--- config.mk ---
export PLATFORM = asap7
export DESIGN_NAME = pipeline_sequencer_flat
export DESIGN_NICKNAME = d
export VERILOG_FILES = /design/src/rtl/pipeline_sequencer_if.sv /design/src/rtl/pipeline_sequencer.sv /design/src/flat_wrapper.sv
export SDC_FILE = /design/constraint.sdc
export NUM_CORES = 1
export LEC_CHECK = 0
export BUFFER_PORTS_ARGS = -buffer_cell BUFx3_ASAP7_75t_R
export CORE_UTILIZATION = 40
export CORNER = TC
export DETAILED_ROUTE_END_ITERATION = 7
export GPL_TIMING_DRIVEN = 0
export PLACE_DENSITY = 0.73
export SLEW_MARGIN = 20
export SYNTH_ARGS = -nofsm -noshare
export SYNTH_HDL_FRONTEND = slang
export SYNTH_SLANG_ARGS = --single-unit
--- constraint.sdc ---
# times in ps, capacitances in fF
create_clock -name clk -period 290 [get_ports clk]
set_input_delay 58 -clock clk [delete_from_list [all_inputs] [get_ports clk]]
set_output_delay 58 -clock clk [all_outputs]
set_load 0.5 [all_outputs]
--- src/rtl/pipeline_sequencer_if.sv ---
// Pixel stream handshake between an RGB source and the pipeline sequencer.
// The source drives in_valid/in_data; the sequencer answers with in_ready.
interface pipeline_sequencer_if #(
    parameter int PIXEL_SIZE = 24
);
    logic                  in_valid;
    logic                  in_ready;
    logic [PIXEL_SIZE-1:0] in_data;

    modport master (output in_valid, output in_data, input in_ready);
    modport slave  (input in_valid, input in_data, output in_ready);
endinterface

--- src/rtl/pipeline_sequencer.sv ---
// Front-end controller for the detection datapath (rgb2i -> sobel -> threshold -> CC).
// Takes a valid/ready RGB pixel stream, drives the datapath en/hsync/vsync/data/mode,
// latches the mode once per frame, and then issues en-only flush cycles so the
// row buffers drain their final rows. Reports busy/done and a completed-frame count.
// Optional build macro PIPELINE_SEQUENCER_CONTINUOUS_EN: when defined, a finished
// frame rolls straight into the next one (mode re-latched) without a start pulse.
module pipeline_sequencer #(
    parameter int FRAME_WIDTH  = 640,
    parameter int FRAME_HEIGHT = 480,
    parameter int FLUSH_CYCLES = 1284,
    parameter int PIXEL_SIZE   = 24,
    parameter int WORD_SIZE    = 8
) (
    input  logic                  clk,
    input  logic                  reset,
    input  logic                  start,
    pipeline_sequencer_if.slave   px,
    input  logic [WORD_SIZE-1:0]  mode_in,
    output logic                  en,
    output logic                  hsync,
    output logic                  vsync,
    output logic [PIXEL_SIZE-1:0] pix_out,
    output logic [WORD_SIZE-1:0]  mode_out,
    output logic                  busy,
    output logic                  done,
    output logic [15:0]           frame_count
);

    localparam int XW = (FRAME_WIDTH  > 1) ? $clog2(FRAME_WIDTH)  : 1;
    localparam int YW = (FRAME_HEIGHT > 1) ? $clog2(FRAME_HEIGHT) : 1;
    localparam logic [XW-1:0] X_LAST    = XW'(FRAME_WIDTH - 1);
    localparam logic [YW-1:0] Y_LAST    = YW'(FRAME_HEIGHT - 1);
    localparam logic [15:0]   FLUSH_LEN = 16'(FLUSH_CYCLES);

    typedef enum logic [1:0] {
        IDLE,
        STREAM,
        FLUSH,
        DONE
    } state_t;

    state_t        state;
    logic [XW-1:0] x;
    logic [YW-1:0] y;
    logic [15:0]   flush_cnt;

    // Frame sequencer: state, position counters and every registered output.
    always_ff @(posedge clk) begin
        if (reset) begin
            state       <= IDLE;
            x           <= '0;
            y           <= '0;
            flush_cnt   <= '0;
            px.in_ready <= 1'b0;
            en          <= 1'b0;
            hsync       <= 1'b0;
            vsync       <= 1'b0;
            pix_out     <= '0;
            mode_out    <= '0;
            busy        <= 1'b0;
            done        <= 1'b0;
            frame_count <= '0;
        end else begin
            // NOTE: non-blocking assignments throughout; these defaults make en/hsync/vsync/done
            // single-cycle pulses that a later assignment in the same cycle simply overrides.
            en    <= 1'b0;
            hsync <= 1'b0;
            vsync <= 1'b0;
            done  <= 1'b0;

            case (state)
                IDLE: begin
                    if (start) begin
                        mode_out    <= mode_in;
                        x           <= '0;
                        y           <= '0;
                        state       <= STREAM;
                        px.in_ready <= 1'b1;
                        busy        <= 1'b1;
                    end
                end

                STREAM: begin
                    if (px.in_valid && px.in_ready) begin
                        en      <= 1'b1;
                        pix_out <= px.in_data;
                        hsync   <= (x == '0);
                        vsync   <= (x == '0) && (y == '0);
                        if (x == X_LAST) begin
                            x <= '0;
                            if (y == Y_LAST) begin
                                // Last pixel of the frame: stop accepting and start draining.
                                y           <= '0;
                                flush_cnt   <= FLUSH_LEN;
                                state       <= FLUSH;
                                px.in_ready <= 1'b0;
                            end else begin
                                y <= y + 1'b1;
                            end
                        end else begin
                            x <= x + 1'b1;
                        end
                    end
                end

                FLUSH: begin
                    en        <= 1'b1;
                    pix_out   <= '0;
                    flush_cnt <= flush_cnt - 1'b1;
                    if (flush_cnt == 16'd1) begin
                        state <= DONE;
                        busy  <= 1'b0;
                    end
                end

                DONE: begin
                    done        <= 1'b1;
                    frame_count <= frame_count + 16'd1;
`ifdef PIPELINE_SEQUENCER_CONTINUOUS_EN
                    mode_out    <= mode_in;
                    x           <= '0;
                    y           <= '0;
                    state       <= STREAM;
                    px.in_ready <= 1'b1;
                    busy        <= 1'b1;
`else
                    state       <= IDLE;
`endif
                end

                default: state <= IDLE;
            endcase
        end
    end

endmodule

--- src/flat_wrapper.sv ---
// flat-port wrapper written by rule: the top's interface ports become plain ports
module pipeline_sequencer_flat 
#(
    parameter int FRAME_WIDTH  = 640,
    parameter int FRAME_HEIGHT = 480,
    parameter int FLUSH_CYCLES = 1284,
    parameter int PIXEL_SIZE   = 24,
    parameter int WORD_SIZE    = 8
)
  (clk, reset, start, mode_in, en, hsync, vsync, pix_out, mode_out, busy, done, frame_count, px_in_valid, px_in_data, px_in_ready);
  pipeline_sequencer_if #(.PIXEL_SIZE(PIXEL_SIZE)) px_i ();
  input  logic clk;
  input  logic reset;
  input  logic start;
  input  logic [WORD_SIZE-1:0] mode_in;
  output logic en;
  output logic hsync;
  output logic vsync;
  output logic [PIXEL_SIZE-1:0] pix_out;
  output logic [WORD_SIZE-1:0] mode_out;
  output logic busy;
  output logic done;
  output logic [15:0] frame_count;
  input wire logic [$bits(px_i.in_valid)-1:0] px_in_valid;
  input wire logic [$bits(px_i.in_data)-1:0] px_in_data;
  output wire logic [$bits(px_i.in_ready)-1:0] px_in_ready;
  assign px_i.in_valid = px_in_valid;
  assign px_i.in_data = px_in_data;
  assign px_in_ready = px_i.in_ready;
  pipeline_sequencer #(.FRAME_WIDTH(FRAME_WIDTH), .FRAME_HEIGHT(FRAME_HEIGHT), .FLUSH_CYCLES(FLUSH_CYCLES), .PIXEL_SIZE(PIXEL_SIZE), .WORD_SIZE(WORD_SIZE)) u_core (.clk(clk), .reset(reset), .start(start), .px(px_i), .mode_in(mode_in), .en(en), .hsync(hsync), .vsync(vsync), .pix_out(pix_out), .mode_out(mode_out), .busy(busy), .done(done), .frame_count(frame_count));
endmodule
# Word level (Yosys, flattened, before mapping)
# Cells that the tools add are included.
# totals
ff_bits	91
in_bits	36
output_inout_bits	54
word_cells	78
# op_classes
addsub	4
n_eq_ne	11
muxes	31
bitwise_logic	2
n_reduce_logical	17
# ops
op	count
two-way mux 16 bit	3
case mux 24 bit (2 select lines)	1
two-way mux 9 bit	4
case mux 16 bit (2 select lines)	1
two-way mux 10 bit	3
two-way mux 24 bit	1
case mux 10 bit (2 select lines)	1
case mux 9 bit (2 select lines)	1
adder 16 x 1 -> 16 bit, second input constant	1
== test 16 x 1 -> 1 bit, second input constant	1
subtractor 16 x 1 -> 16 bit, second input constant	1
adder 10 x 1 -> 10 bit, second input constant	1
== test 10 bit, second input constant	1
logical NOT 10 bit	1
two-way mux 2 bit	5
AND reduction 5 bit	2
adder 9 x 1 -> 9 bit, second input constant	1
== test 9 bit, second input constant	1
logical NOT 9 bit	1
!= test 2 x 1 -> 1 bit, second input constant	4
case mux 2 bit (4 select lines)	1
AND reduction 4 bit	2
two-way mux 1 bit	7
case mux 1 bit (2 select lines)	3
10 further kinds	17

# Longest topological paths before layout
# Gate-level depths: netlist of the first run.
# logic_depth
depth_word	5
mapped_depth	8
ltp_nobuf	5

# Least setup slack after synthesis of the first run
# Ideal clock, no wire load.
# synth_path
kind	reg-to-reg
startpoint	register u_core.x[1]
endpoint	register u_core.y[2]
setup_ps	20.9
t_arrival_ps	280.4
t_required_ps	269.1
setup_slack_ps	-11.2
path_stages_with_launch	8
synth_period_minus_slack_ps	301.2
path_cell_list	DFFHQNx1 -> OR4x1 -> OR5x1 -> BUFx3 -> OA21x2 -> BUFx6f -> OR3x1 -> AOI21x1
# synth_between
elab_chain_cells	3
# synth_lines
element	line_no	source
start, declared	pipeline_sequencer.sv:43	logic [XW-1:0] x;
start signal, assigned	pipeline_sequencer.sv:101	x <= x + 1'b1;
== test 10 bit	pipeline_sequencer.sv:89	if (x == X_LAST) begin
!= test 2 x 1 -> 1 bit (no line)	n/a	
AND reduction 4 bit (no line)	n/a	
end signal, assigned	pipeline_sequencer.sv:98	y <= y + 1'b1;
end, declared	pipeline_sequencer.sv:44	logic [YW-1:0] y;
# Every way passes these cells.
# A chain may end at the register's enable or synchronous reset.

# Worst setup path in the final report of the first run
# layout_path
startpoint	register u_core.state[1]
endpoint	register u_core.x[4]
# layout_between
elab_chain_cells	3
# layout_lines
element	line_no	source
start, declared	pipeline_sequencer.sv:42	state_t state;
start signal, assigned	pipeline_sequencer.sv:50	state <= IDLE;
start signal, assigned	pipeline_sequencer.sv:77	state <= STREAM;
start signal, assigned	pipeline_sequencer.sv:95	state <= FLUSH;
== test 2 x 1 -> 1 bit or logical NOT 2 bit (tied branches)	pipeline_sequencer.sv:71	case (state)
!= test 2 x 1 -> 1 bit (no line), or another cell as far along	n/a	
AND reduction 3 bit (no line)	n/a	
# Parallel ways exist; a longest one is shown, timed or not.

==> reports/qor.yml, run 1 <==
path_cells: "INVx2, OR4x1, BUFx3, AO21x1, BUFx2, XOR2x2, AND2x2"
dr.pass1.iters: 4
period_needed_ps: 292.0
finalHoldViolations: 0
drtIter0Drc: 92
viasPerCell: 6.637
initial_core_util_pct: 40.86
fin_cells: 722
multi_input_comb_area_um2: 31.45
status: "complete, but fails checks"
clk_latency_ps: 68
path_class: "register to register"
syn_area_um2: 63.58
wl_per_cell_um: 1.834
final.fill_count: 786
rsz0062_at_grt: "yes"
grt.total_usage_pct: 7.659
cts_htree_levels: 3
p_leak_nw: 81.67
cap_viol_max_count: 0
violations: "negative setup slack"
ir_worst_vdd_mv: 4.541
seq_area_um2: 26.56
fin_crit_sh_pct: 100.7
diodes: 0
finalWorstSetupSlack_ps: -2.006
placed_area_um2: 74.12
die_w_um: 14.61
synth_nets: 542
ys_seq_elements: 91
coreArea_um2: 155.6
first_global_vias: 4670
ys_types: 29
drc_errors: 0
path_max_fanout: 10
slowest_stage: "DFFHQNx2"
synth_area_per_cell_um2: 0.1257
cts_sinks: 91
cp_top_family: "buffers and inverters"
finalSetupViolCount: 2
die_area_um2: 213.4
powerDensity_nw_per_um2: 9920
io_buffers: 89
synthCells: 506
min-delay-path-class: "input port to register"
finalClockSkew_ps: 5.626
fmax_ghz: 3.425
dp.cells: 687
drive_gt1_share_pct: 37.30
slew_headroom_pct: 77.55
cp-end-kind: "register"
via_count: 4792
final_area_um2: 78.75
ys_warn_count: 1
worstPathRequired_ps: 345
clockBufferDepth: 2
crit_arrival_ps: 347
overflow: 0
drt-total-wl_mm: 1.324
hold_ws_ps: 8.124
hpwl_um: 975.8
final_antenna_net_count: 0
num_rows: 46
numCtsBuffers: 9
ys_seq_area_share_pct: 41.73
grt_max_degree: 17
tritoncts: "done"
cts_root_buf: "BUFx4"
clk_pin_slew_ps: 31
startpoint_type: "register"
place.gp.congestion: 0.5594
ioPinCount: 90
drv_slew: 0
max_stage_delay_ps: 74
p_total_mw: 0.7812
tightestPinTransition_ps: 71.85
dieHeight_um: 14.61
final_nets: 661
area_growth_pct: 23.85
grt_pass1_wl_mm: 2.122
critPathBufInv: 3
## state kept, by name (all words and copies together) (netlist names)
| signal | cells |
|---|---|
| u_core.busy | 1 |
| u_core.hsync | 1 |
| u_core.frame_count | 16 |
| u_core.done | 1 |
| u_core.state | 2 |
| u_core.x | 10 |
| u_core.en | 1 |
| u_core.flush_cnt | 16 |
| u_core.px.in_ready | 1 |
| u_core.y | 9 |
| u_core.vsync | 1 |
| u_core.pix_out | 24 |
| u_core.mode_out | 8 |
## cells in the final DEF, fill, tap and decap left out, drive strengths merged, types with 5 or more instances in the layout
cell type,n
NAND2,41
AO21,16
AND3,28
OR3,47
XNOR2,7
DFFHQN,91
AND2,15
OA21,14
BUF,150
OR2,13
OR4,7
AOI21,32
OA211,22
INV,84
NOR2,11
AND5,5
AND4,12
OAI21,15
## metal layers
| metal | wire, um | global-route usage (%) | vias up | share of wire, % |
|---|---|---|---|---|
| M7 | 0 | 0 | - | 0 |
| M6 | 0 | 0 | 0 | 0 |
| M5 | 51 | 2.241 | 0 | 3.9 |
| M4 | 126 | 3.608 | 58 | 9.5 |
| M3 | 652 | 15.92 | 241 | 49 |
| M2 | 494 | 15.45 | 2544 | 37 |
| M1 | - | - | 1949 | - |
## synthesized netlist by cell type (all sizes together)
library cell  number  share of area, %
DFFHQN            91                42
INV               81               5.6
OR3               47               6.5
NAND2             41               5.6
AOI21             32               5.9
BUF               29               3.6
AND3              28               3.9
OA211             22               4.0
AO21              16               2.2
AND2              15               2.1
OAI21             15               2.8
OA21              14               2.2
OR2               13               1.8
AND4              12               1.9
NOR2              11               1.5
OR4                7               1.1
XNOR2              7               1.8
AND5               5              0.92
AO32               4              0.73
AOI211             4               1.1
AOI221             4               1.3
OR5                3              0.55
AO33               1              0.23
AOI22              1              0.23
OA22               1              0.23
OA31               1              0.34
XOR2               1              0.25
## worst reg2reg max path: stages, from the launching register on
cell	delay [ps]
DFFHQNx2	74
INVx2	20
OR4x1	40
BUFx3	29
AO21x1	27
BUFx2	31
XOR2x2	40
AND2x2	19
## path summary, 6_finish.rpt
path / start / end / slack [ps] / depth (start not counted)
setup / recovery: u_core.state[1]$_SDFFE_PP0P_ / u_core.x[4]$_SDFFE_PP0P_ / -2 / 7
hold / removal: px_in_data[21] / u_core.pix_out[21]$_SDFFE_PP0P_ / 8 / 3
setup reg to reg: u_core.state[1]$_SDFFE_PP0P_ / u_core.x[4]$_SDFFE_PP0P_ / -2 / 7
hold reg to reg: u_core.flush_cnt[8]$_SDFFE_PP0P_ / u_core.flush_cnt[8]$_SDFFE_PP0P_ / 59 / 1
## where the power goes
part           internal [mW]  switching, mW  total [mW]
combinational         0.0428         0.0428      0.0857
clock                  0.172          0.140       0.312
sequential             0.379        0.00435       0.383
## final cells by class
type	instances	share of cell area (%)
Clock buffer	13	2.981
Timing Repair Buffer	109	12.18
Clock inverter	3	0.4258
Inverter	81	4.518
Multi-Input combinational cell	305	39.94
Sequential cell	91	33.73
Tap cell	92	3.407
Buffer	28	2.814
## per-stage QoR
step / setup TNS [ps] / worst slack (ps) / utilization, %
floorplan: -25.85 / -10.98 / -
global placement: -330.3 / -24.77 / 47.64
detailed placement: -366.6 / -25.30 / 47.64
CTS: -37.66 / -8.693 / 50.30
global route: -32.55 / -8.864 / 50.61
finish: -2.502 / -2.006 / 50.61
## logic make-up after synthesis
group                     count (synthesis)  synth area share [%]
DFF                                      91                 41.73
xor gates and xnor gates                  8                 2.018
and+or+nand+nor                         182                 25.84
buffers and inverters                   110                 9.149
AOI/OAI and AO/OA                       115                 21.26
## repair_timing
| item | 4_1_cts | 5_1_grt |
|---|---|---|
| setup buffers | 14 | 5 |
| cloned | 1 | 0 |
| pin swaps | 9 | 5 |
| resized for setup | 8 | 8 |
| endpoints found under the setup margin | 33 | 48 |
| hold buffers | 0 | 0 |
Power figures use the tool's default switching activity.
==> run 2: changes to the inputs <==
--- a/config.mk
+++ b/config.mk
@@ -11,6 +11,7 @@
 export DETAILED_ROUTE_END_ITERATION = 7
 export GPL_TIMING_DRIVEN = 0
 export PLACE_DENSITY = 0.73
+export REMOVE_ABC_BUFFERS = 1
 export SLEW_MARGIN = 20
 export SYNTH_ARGS = -nofsm -noshare
 export SYNTH_HDL_FRONTEND = slang
==> reports/qor.yml, run 2 (synthesized netlist as in run 1, its figures left out) <==
io_buffers: 89  # unchanged
crit_arrival_ps: 345  # -2 ps
layout_commonest_cell: "BUFx3"
path_max_fanout: 7  # -3
tightestPinTransition_ps: 175.0  # +103.1 ps
internal_power_mw: 0.5272  # -11%
clk_pin_slew_ps: 29  # -2 ps
dieHeight_um: 14.61  # unchanged
final_cell_mix: "BUFx3, DFFHQNx1, INVx1, OR3x1, NAND2x1"
die_area_um2: 213.4  # unchanged
period_needed_ps: 288.6  # -3.391 ps
reg2reg_slack_ps: 1  # +3 ps
worstReg2RegStart: "u_core.state[1]$_SDFFE_PP0P_"
holdPathStages: 3  # unchanged
cap_viol_max_count: 0  # unchanged
finalClockSkew_ps: 5.546  # -0.07976 ps
via_count: 4679  # -2.4%
status: "finished, final reports clean"
cts_htree_levels: 3  # unchanged
coreArea_um2: 155.6  # unchanged
reg_top3: "u_core.pix_out: 24 flops, u_core.flush_cnt: 16 flops, u_core.frame_count: 16 flops"
cts_root_buf: "BUFx4"
p_switching_mw: 0.1862  # -0.70%
wl_per_cell_um: 1.735  # -5.4%
numCtsBuffers: 9  # unchanged
overflow: 0  # unchanged
finalHoldViolations: 0  # unchanged
die_w_um: 14.61  # unchanged
dr.pass1.iters: 3  # -1
finalSetupViolCount: 0  # -2
p_clk_share_pct: 34.6  # -5.4 points
hold_end: "u_core.pix_out[16]$_SDFFE_PP0P_"
largest_register_ffs: 24  # unchanged
min-delay-start: "px_in_data[16]"
grt_max_degree: 51  # +34
drive_gt1_share_pct: 37.62  # +0.32 points
grt_pass1_wl_mm: 1.984  # -6.5%
final_nets: 645  # -2.4%
path_class: "register to register"
viasPerCell: 6.627  # -0.15%
startpoint_type: "register"
drt-total-wl_mm: 1.225  # -7.5%
cts_sinks: 91  # unchanged
worstPathRequired_ps: 346  # about the same
min-delay-path-class: "input port to register"
num_rows: 46  # unchanged
hpwl_um: 844.4  # -13%
finalWorstSetupSlack_ps: 1.385  # +3.391 ps
slew_headroom_pct: 45.33  # -32 points
clockBufferDepth: 2  # unchanged
ioPinCount: 90  # unchanged
hold_buffers: 0  # unchanged
clk_latency_ps: 67  # about the same
drtIter0Drc: 77  # -16%
rsz0062_at_grt: "yes"
initial_core_util_pct: 40.86  # unchanged
first_global_vias: 4437  # -5.0%
regMostFlops: "u_core.pix_out"
finalCoreUtilization_pct: 50.06  # -0.55 points
fmax_ghz: 3.465  # +1.2%
place.gp.congestion: 0.5478  # -2.1%
p_comb_share_pct: 11.6  # +0.6 points
netSwitchingFraction_pct: 26.09  # +2.1 points
p_leak_nw: 81.05  # -0.75%
area_growth_pct: 22.50
final_antenna_net_count: 0  # unchanged
fin_crit_sh_pct: 99.52  # -1.2 points
final.setup.tns_ps: 0  # +2.502 ps
tritoncts: "done"
dpl_worst_slack_ps: -128.0  # -102.7 ps
drc_errors: 0  # unchanged
cp-end-kind: "register"
diodes: 0  # unchanged
drv_slew: 0  # unchanged
powerDensity_nw_per_um2: 9161  # -7.7%
reg2reg_to: "u_core.frame_count[15]$_SDFFE_PP0P_"
seqPwrFrac_pct: 53.7  # +4.6 points
reg2regPathDepth: 5  # -2
grt.total_usage_pct: 7.098  # -0.56 points
ir_worst_vdd_mv: 2.869  # -37%
==> run 2: cell count changes in the layout (fill, tap and decap cells not counted), sizes merged <==
cell	previous run	this run
OA21	14	15
BUF	150	131
INV	84	85
CKINVDC	0	1
==> run 2: final cells by class <==
cell class                 count  area (um2)
inverter                      81       3.674
tap                           92       2.683
multi-input combinational    306       31.93
timing repair buffer         120       10.85
fill                         765       77.71
clock inverter                 5      0.6998
sequential                    91       26.58
clock buffer                  11       1.473
==> run 2: worst max path at each step <==
stage	start	end	slack, ps	cells past startpoint
floorplan	u_core.state[0]$_SDFFE_PP0P_	u_core.vsync$_SDFF_PP0_	-174	5
global placement	u_core.state[0]$_SDFFE_PP0P_	u_core.vsync$_SDFF_PP0_	-218	5
detailed placement	reset	u_core.vsync$_SDFF_PP0_	-128	5
CTS	u_core.x[0]$_SDFFE_PP0P_	u_core.flush_cnt[2]$_SDFFE_PP0P_	-1	5
global route	u_core.x[3]$_SDFFE_PP0P_	u_core.y[6]$_SDFFE_PP0P_	-3	6
finish	u_core.state[1]$_SDFFE_PP0P_	u_core.frame_count[15]$_SDFFE_PP0P_	1	5
==> run 2: worst max-delay path, stage by stage (launching register included) <==
cell,delay (ps)
DFFHQNx2,80
OR4x2,51
OR3x2,43
OR5x1,53
XNOR2x2,32
AND2x2,19
==> run 2: timing repair <==
action	CTS	global route
endpoints found under the setup margin	68	27
setup buffers	20	7
gates resized for setup	23	5
cloned	1	0
pin swaps	13	6
==> run 2: power by group through the flow <==
stage	Sequential (mW)	Clock (mW)	Combinational, mW
after global placement	0.400	0	0.0741
after CTS	0.383	0.251	0.0826
after global routing	0.384	0.261	0.0872
after detailed placement	0.401	0	0.0757
after floorplan	0.400	0	0.0449
final	0.383	0.247	0.0831
==> run 2: metal layers <==
metal / routed length, um / GRT usage [%]
M2: 479 / 14.71
M3: 559 / 13.39
M4: 170 / 5.365
M5: 16 / 1.345
M6: 0 / 0
M7: 0 / 0
==> run 2: metrics by stage <==
step	hold slack (ps)	instances	total power [mW]	instance area (um2)
finish	9.390	706	0.7135	77.89
global route	4.868	706	0.7324	77.89
CTS	7.551	699	0.7173	77.10
detailed placement	59.29	662	0.4763	72.38
global placement	58.54	658	0.4746	71.78
floorplan	52.71	477	0.4448	61.31
==> run 3: changes to the inputs <==
--- a/config.mk
+++ b/config.mk
@@ -11,8 +11,9 @@
 export DETAILED_ROUTE_END_ITERATION = 7
 export GPL_TIMING_DRIVEN = 0
 export PLACE_DENSITY = 0.73
-export REMOVE_ABC_BUFFERS = 1
+export RECOVER_POWER = 50
 export SLEW_MARGIN = 20
 export SYNTH_ARGS = -nofsm -noshare
 export SYNTH_HDL_FRONTEND = slang
 export SYNTH_SLANG_ARGS = --single-unit
+export TNS_END_PERCENT = 5
==> reports/qor.yml, run 3 (synthesized netlist as in run 1, its figures left out) <==
first_global_vias: 4668  # +5.2%
internal_power_mw: 0.5956  # +13%
holdPathStages: 3  # unchanged
final.fill_count: 799  # +4.4%
p_comb_share_pct: 10.7  # -0.9 points
rsz0062_at_grt: "yes"
wl_per_cell_um: 1.834  # +5.7%
grt.total_usage_pct: 7.537  # +0.44 points
io_buffers: 89  # unchanged
regMostFlops: "u_core.pix_out"
viasPerCell: 6.770  # +2.1%
ir_worst_vdd_mv: 3.472  # +21%
via_count: 4847  # +3.6%
clk_pin_slew_ps: 29  # about the same
tightestPinTransition_ps: 70.71  # -104.2 ps
startpoint_type: "register"
final_antenna_net_count: 0  # unchanged
hold_ws_ps: 11.01  # +1.622 ps
final_nets: 656  # +1.7%
numCtsBuffers: 9  # unchanged
final.setup.tns_ps: -0.3908  # -0.3908 ps
slew_headroom_pct: 77.90  # +33 points
clockBufferDepth: 2  # unchanged
cts_htree_levels: 3  # unchanged
worstPathRequired_ps: 344  # -2 ps
overflow: 0  # unchanged
p_switching_mw: 0.1788  # -4.0%
powerDensity_nw_per_um2: 9979  # +8.9%
min-delay-path-class: "input port to register"
fmax_ghz: 3.444  # -0.61%
finalSetupViolCount: 1  # +1
path_class: "register to register"
p_clk_share_pct: 39.9  # +5.3 points
finalClockSkew_ps: 5.030  # -0.5157 ps
finalWorstSetupSlack_ps: -0.3908  # -1.776 ps
clk_latency_ps: 66  # about the same
tritoncts: "done"
die_area_um2: 213.4  # unchanged
violations: "negative setup slack"
grt_max_degree: 16  # -69%
drive_gt1_share_pct: 36.54  # -1.1 points
layout_commonest_cell: "DFFHQNx1"
path_max_fanout: 7  # unchanged
reg2regPathDepth: 5  # unchanged
diodes: 0  # unchanged
wl_m3_um: 649  # +16%
hold_buffers: 0  # unchanged
num_rows: 46  # unchanged
p_leak_nw: 78.17  # -3.6%
final_cell_mix: "DFFHQNx1, INVx1, BUFx3, BUFx2, OR3x1"
cts_sinks: 91  # unchanged
crit_arrival_ps: 345  # about the same
dieHeight_um: 14.61  # unchanged
die_w_um: 14.61  # unchanged
finalCoreUtilization_pct: 49.88  # -0.18 points
grt_pass1_wl_mm: 2.107  # +6.2%
drt-total-wl_mm: 1.313  # +7.2%
worstReg2RegStart: "u_core.state[0]$_SDFFE_PP0P_"
seqPwrFrac_pct: 49.5  # -4.2 points
netSwitchingFraction_pct: 23.08  # -3.0 points
drc_errors: 0  # unchanged
m4_wirelength_um: 133  # -22%
drtIter0Drc: 109  # +42%
area_growth_pct: 22.06
drv_slew: 0  # unchanged
wl_m2_um: 476  # -0.63%
hpwl_um: 979.8  # +16%
largest_register_ffs: 24  # unchanged
coreArea_um2: 155.6  # unchanged
dr.pass1.iters: 4  # +1
cap_viol_max_count: 0  # unchanged
reg2reg_slack_ps: -0.4  # -2 ps
initial_core_util_pct: 40.86  # unchanged
fin_crit_sh_pct: 100.1  # +0.61 points
reg2reg_to: "u_core.frame_count[15]$_SDFFE_PP0P_"
cp-end-kind: "register"
final_area_um2: 77.61  # -0.36%
hold_end: "u_core.pix_out[6]$_SDFFE_PP0P_"
ioPinCount: 90  # unchanged
cts_root_buf: "BUFx4"
status: "complete, but fails checks"
place.gp.congestion: 0.5511  # +0.60%
reg_top3: "u_core.pix_out: 24 flops, u_core.flush_cnt: 16 flops, u_core.frame_count: 16 flops"
period_needed_ps: 290.4  # +1.776 ps
placed_area_um2: 74.05  # +2.3%
min-delay-start: "px_in_data[6]"
finalHoldViolations: 0  # unchanged
==> run 3: cell count changes in the layout (fill, tap and decap cells not counted), sizes merged <==
cell	before	now
BUF	131	145
OA21	15	14
CKINVDC	1	0
INV	85	83
==> run 3: cell type report <==
type                            count  area (um2)  area share, %
Tap cell                           92       2.683          3.457
Clock buffer                       13       2.435          3.137
Clock inverter                      2      0.1895         0.2442
Sequential cell                    91       26.55          34.21
Multi-Input combinational cell    305       31.46          40.54
Timing Repair Buffer              105       8.602          11.08
Inverter                           81       3.543          4.565
Buffer                             27       2.143          2.762
==> run 3: power by group through the flow <==
| stage | logic [mW] | clock network [mW] | registers, mW |
|---|---|---|---|
| 2_1_floorplan | 0.0543 | 0 | 0.399 |
| 3_3_place_gp | 0.0817 | 0 | 0.399 |
| 3_5_place_dp | 0.0825 | 0 | 0.399 |
| 4_1_cts | 0.0849 | 0.311 | 0.383 |
| 5_1_grt | 0.0866 | 0.322 | 0.383 |
| 6_report | 0.0825 | 0.309 | 0.383 |
==> run 3: worst max-delay path by stage <==
stage                                      start                                  end  slack [ps]  cells after the start
floorplan               u_core.x[1]$_SDFFE_PP0P_             u_core.y[2]$_SDFFE_PP0P_         -11                      7
global placement        u_core.x[1]$_SDFFE_PP0P_             u_core.y[2]$_SDFFE_PP0P_         -25                      7
detailed placement      u_core.x[1]$_SDFFE_PP0P_             u_core.y[2]$_SDFFE_PP0P_         -27                      7
CTS                     u_core.x[0]$_SDFFE_PP0P_             u_core.y[5]$_SDFFE_PP0P_          -5                      8
global route        u_core.state[0]$_SDFFE_PP0P_             u_core.x[4]$_SDFFE_PP0P_          -5                      7
finish              u_core.state[0]$_SDFFE_PP0P_  u_core.frame_count[15]$_SDFFE_PP0P_        -0.4                      5
==> run 3: per-stage QoR <==
step	instances	total power [mW]	setup WS (ps)
2_1_floorplan	506	0.4532	-11.24
3_3_place_gp	687	0.4811	-24.93
3_5_place_dp	687	0.4820	-27.02
4_1_cts	715	0.7790	-5.397
5_1_grt	716	0.7921	-5.244
6_report	716	0.7745	-0.3908
==> run 3: layer usage <==
metal / vias to the layer above / track usage, % / share of wire [%]
M7: - / 0 / 0
M6: 0 / 0 / 0
M5: 0 / 2.260 / 4.1
M4: 65 / 3.365 / 10
M3: 275 / 15.51 / 49
M2: 2569 / 15.49 / 36
M1: 1938 / - / -
==> run 3: worst max-delay path, cell delays in order (launching register included) <==
cell	delay (ps)
DFFHQNx1	62
OR4x2	61
OR3x2	50
OR5x1	54
XNOR2x2	31
AND2x2	19
==> run 3: what timing repair did <==
action,in CTS,in global routing
setup buffers,12,3
setup endpoints to repair,32,42
cloned,1,0
pin swaps,10,6
resized for setup,9,4
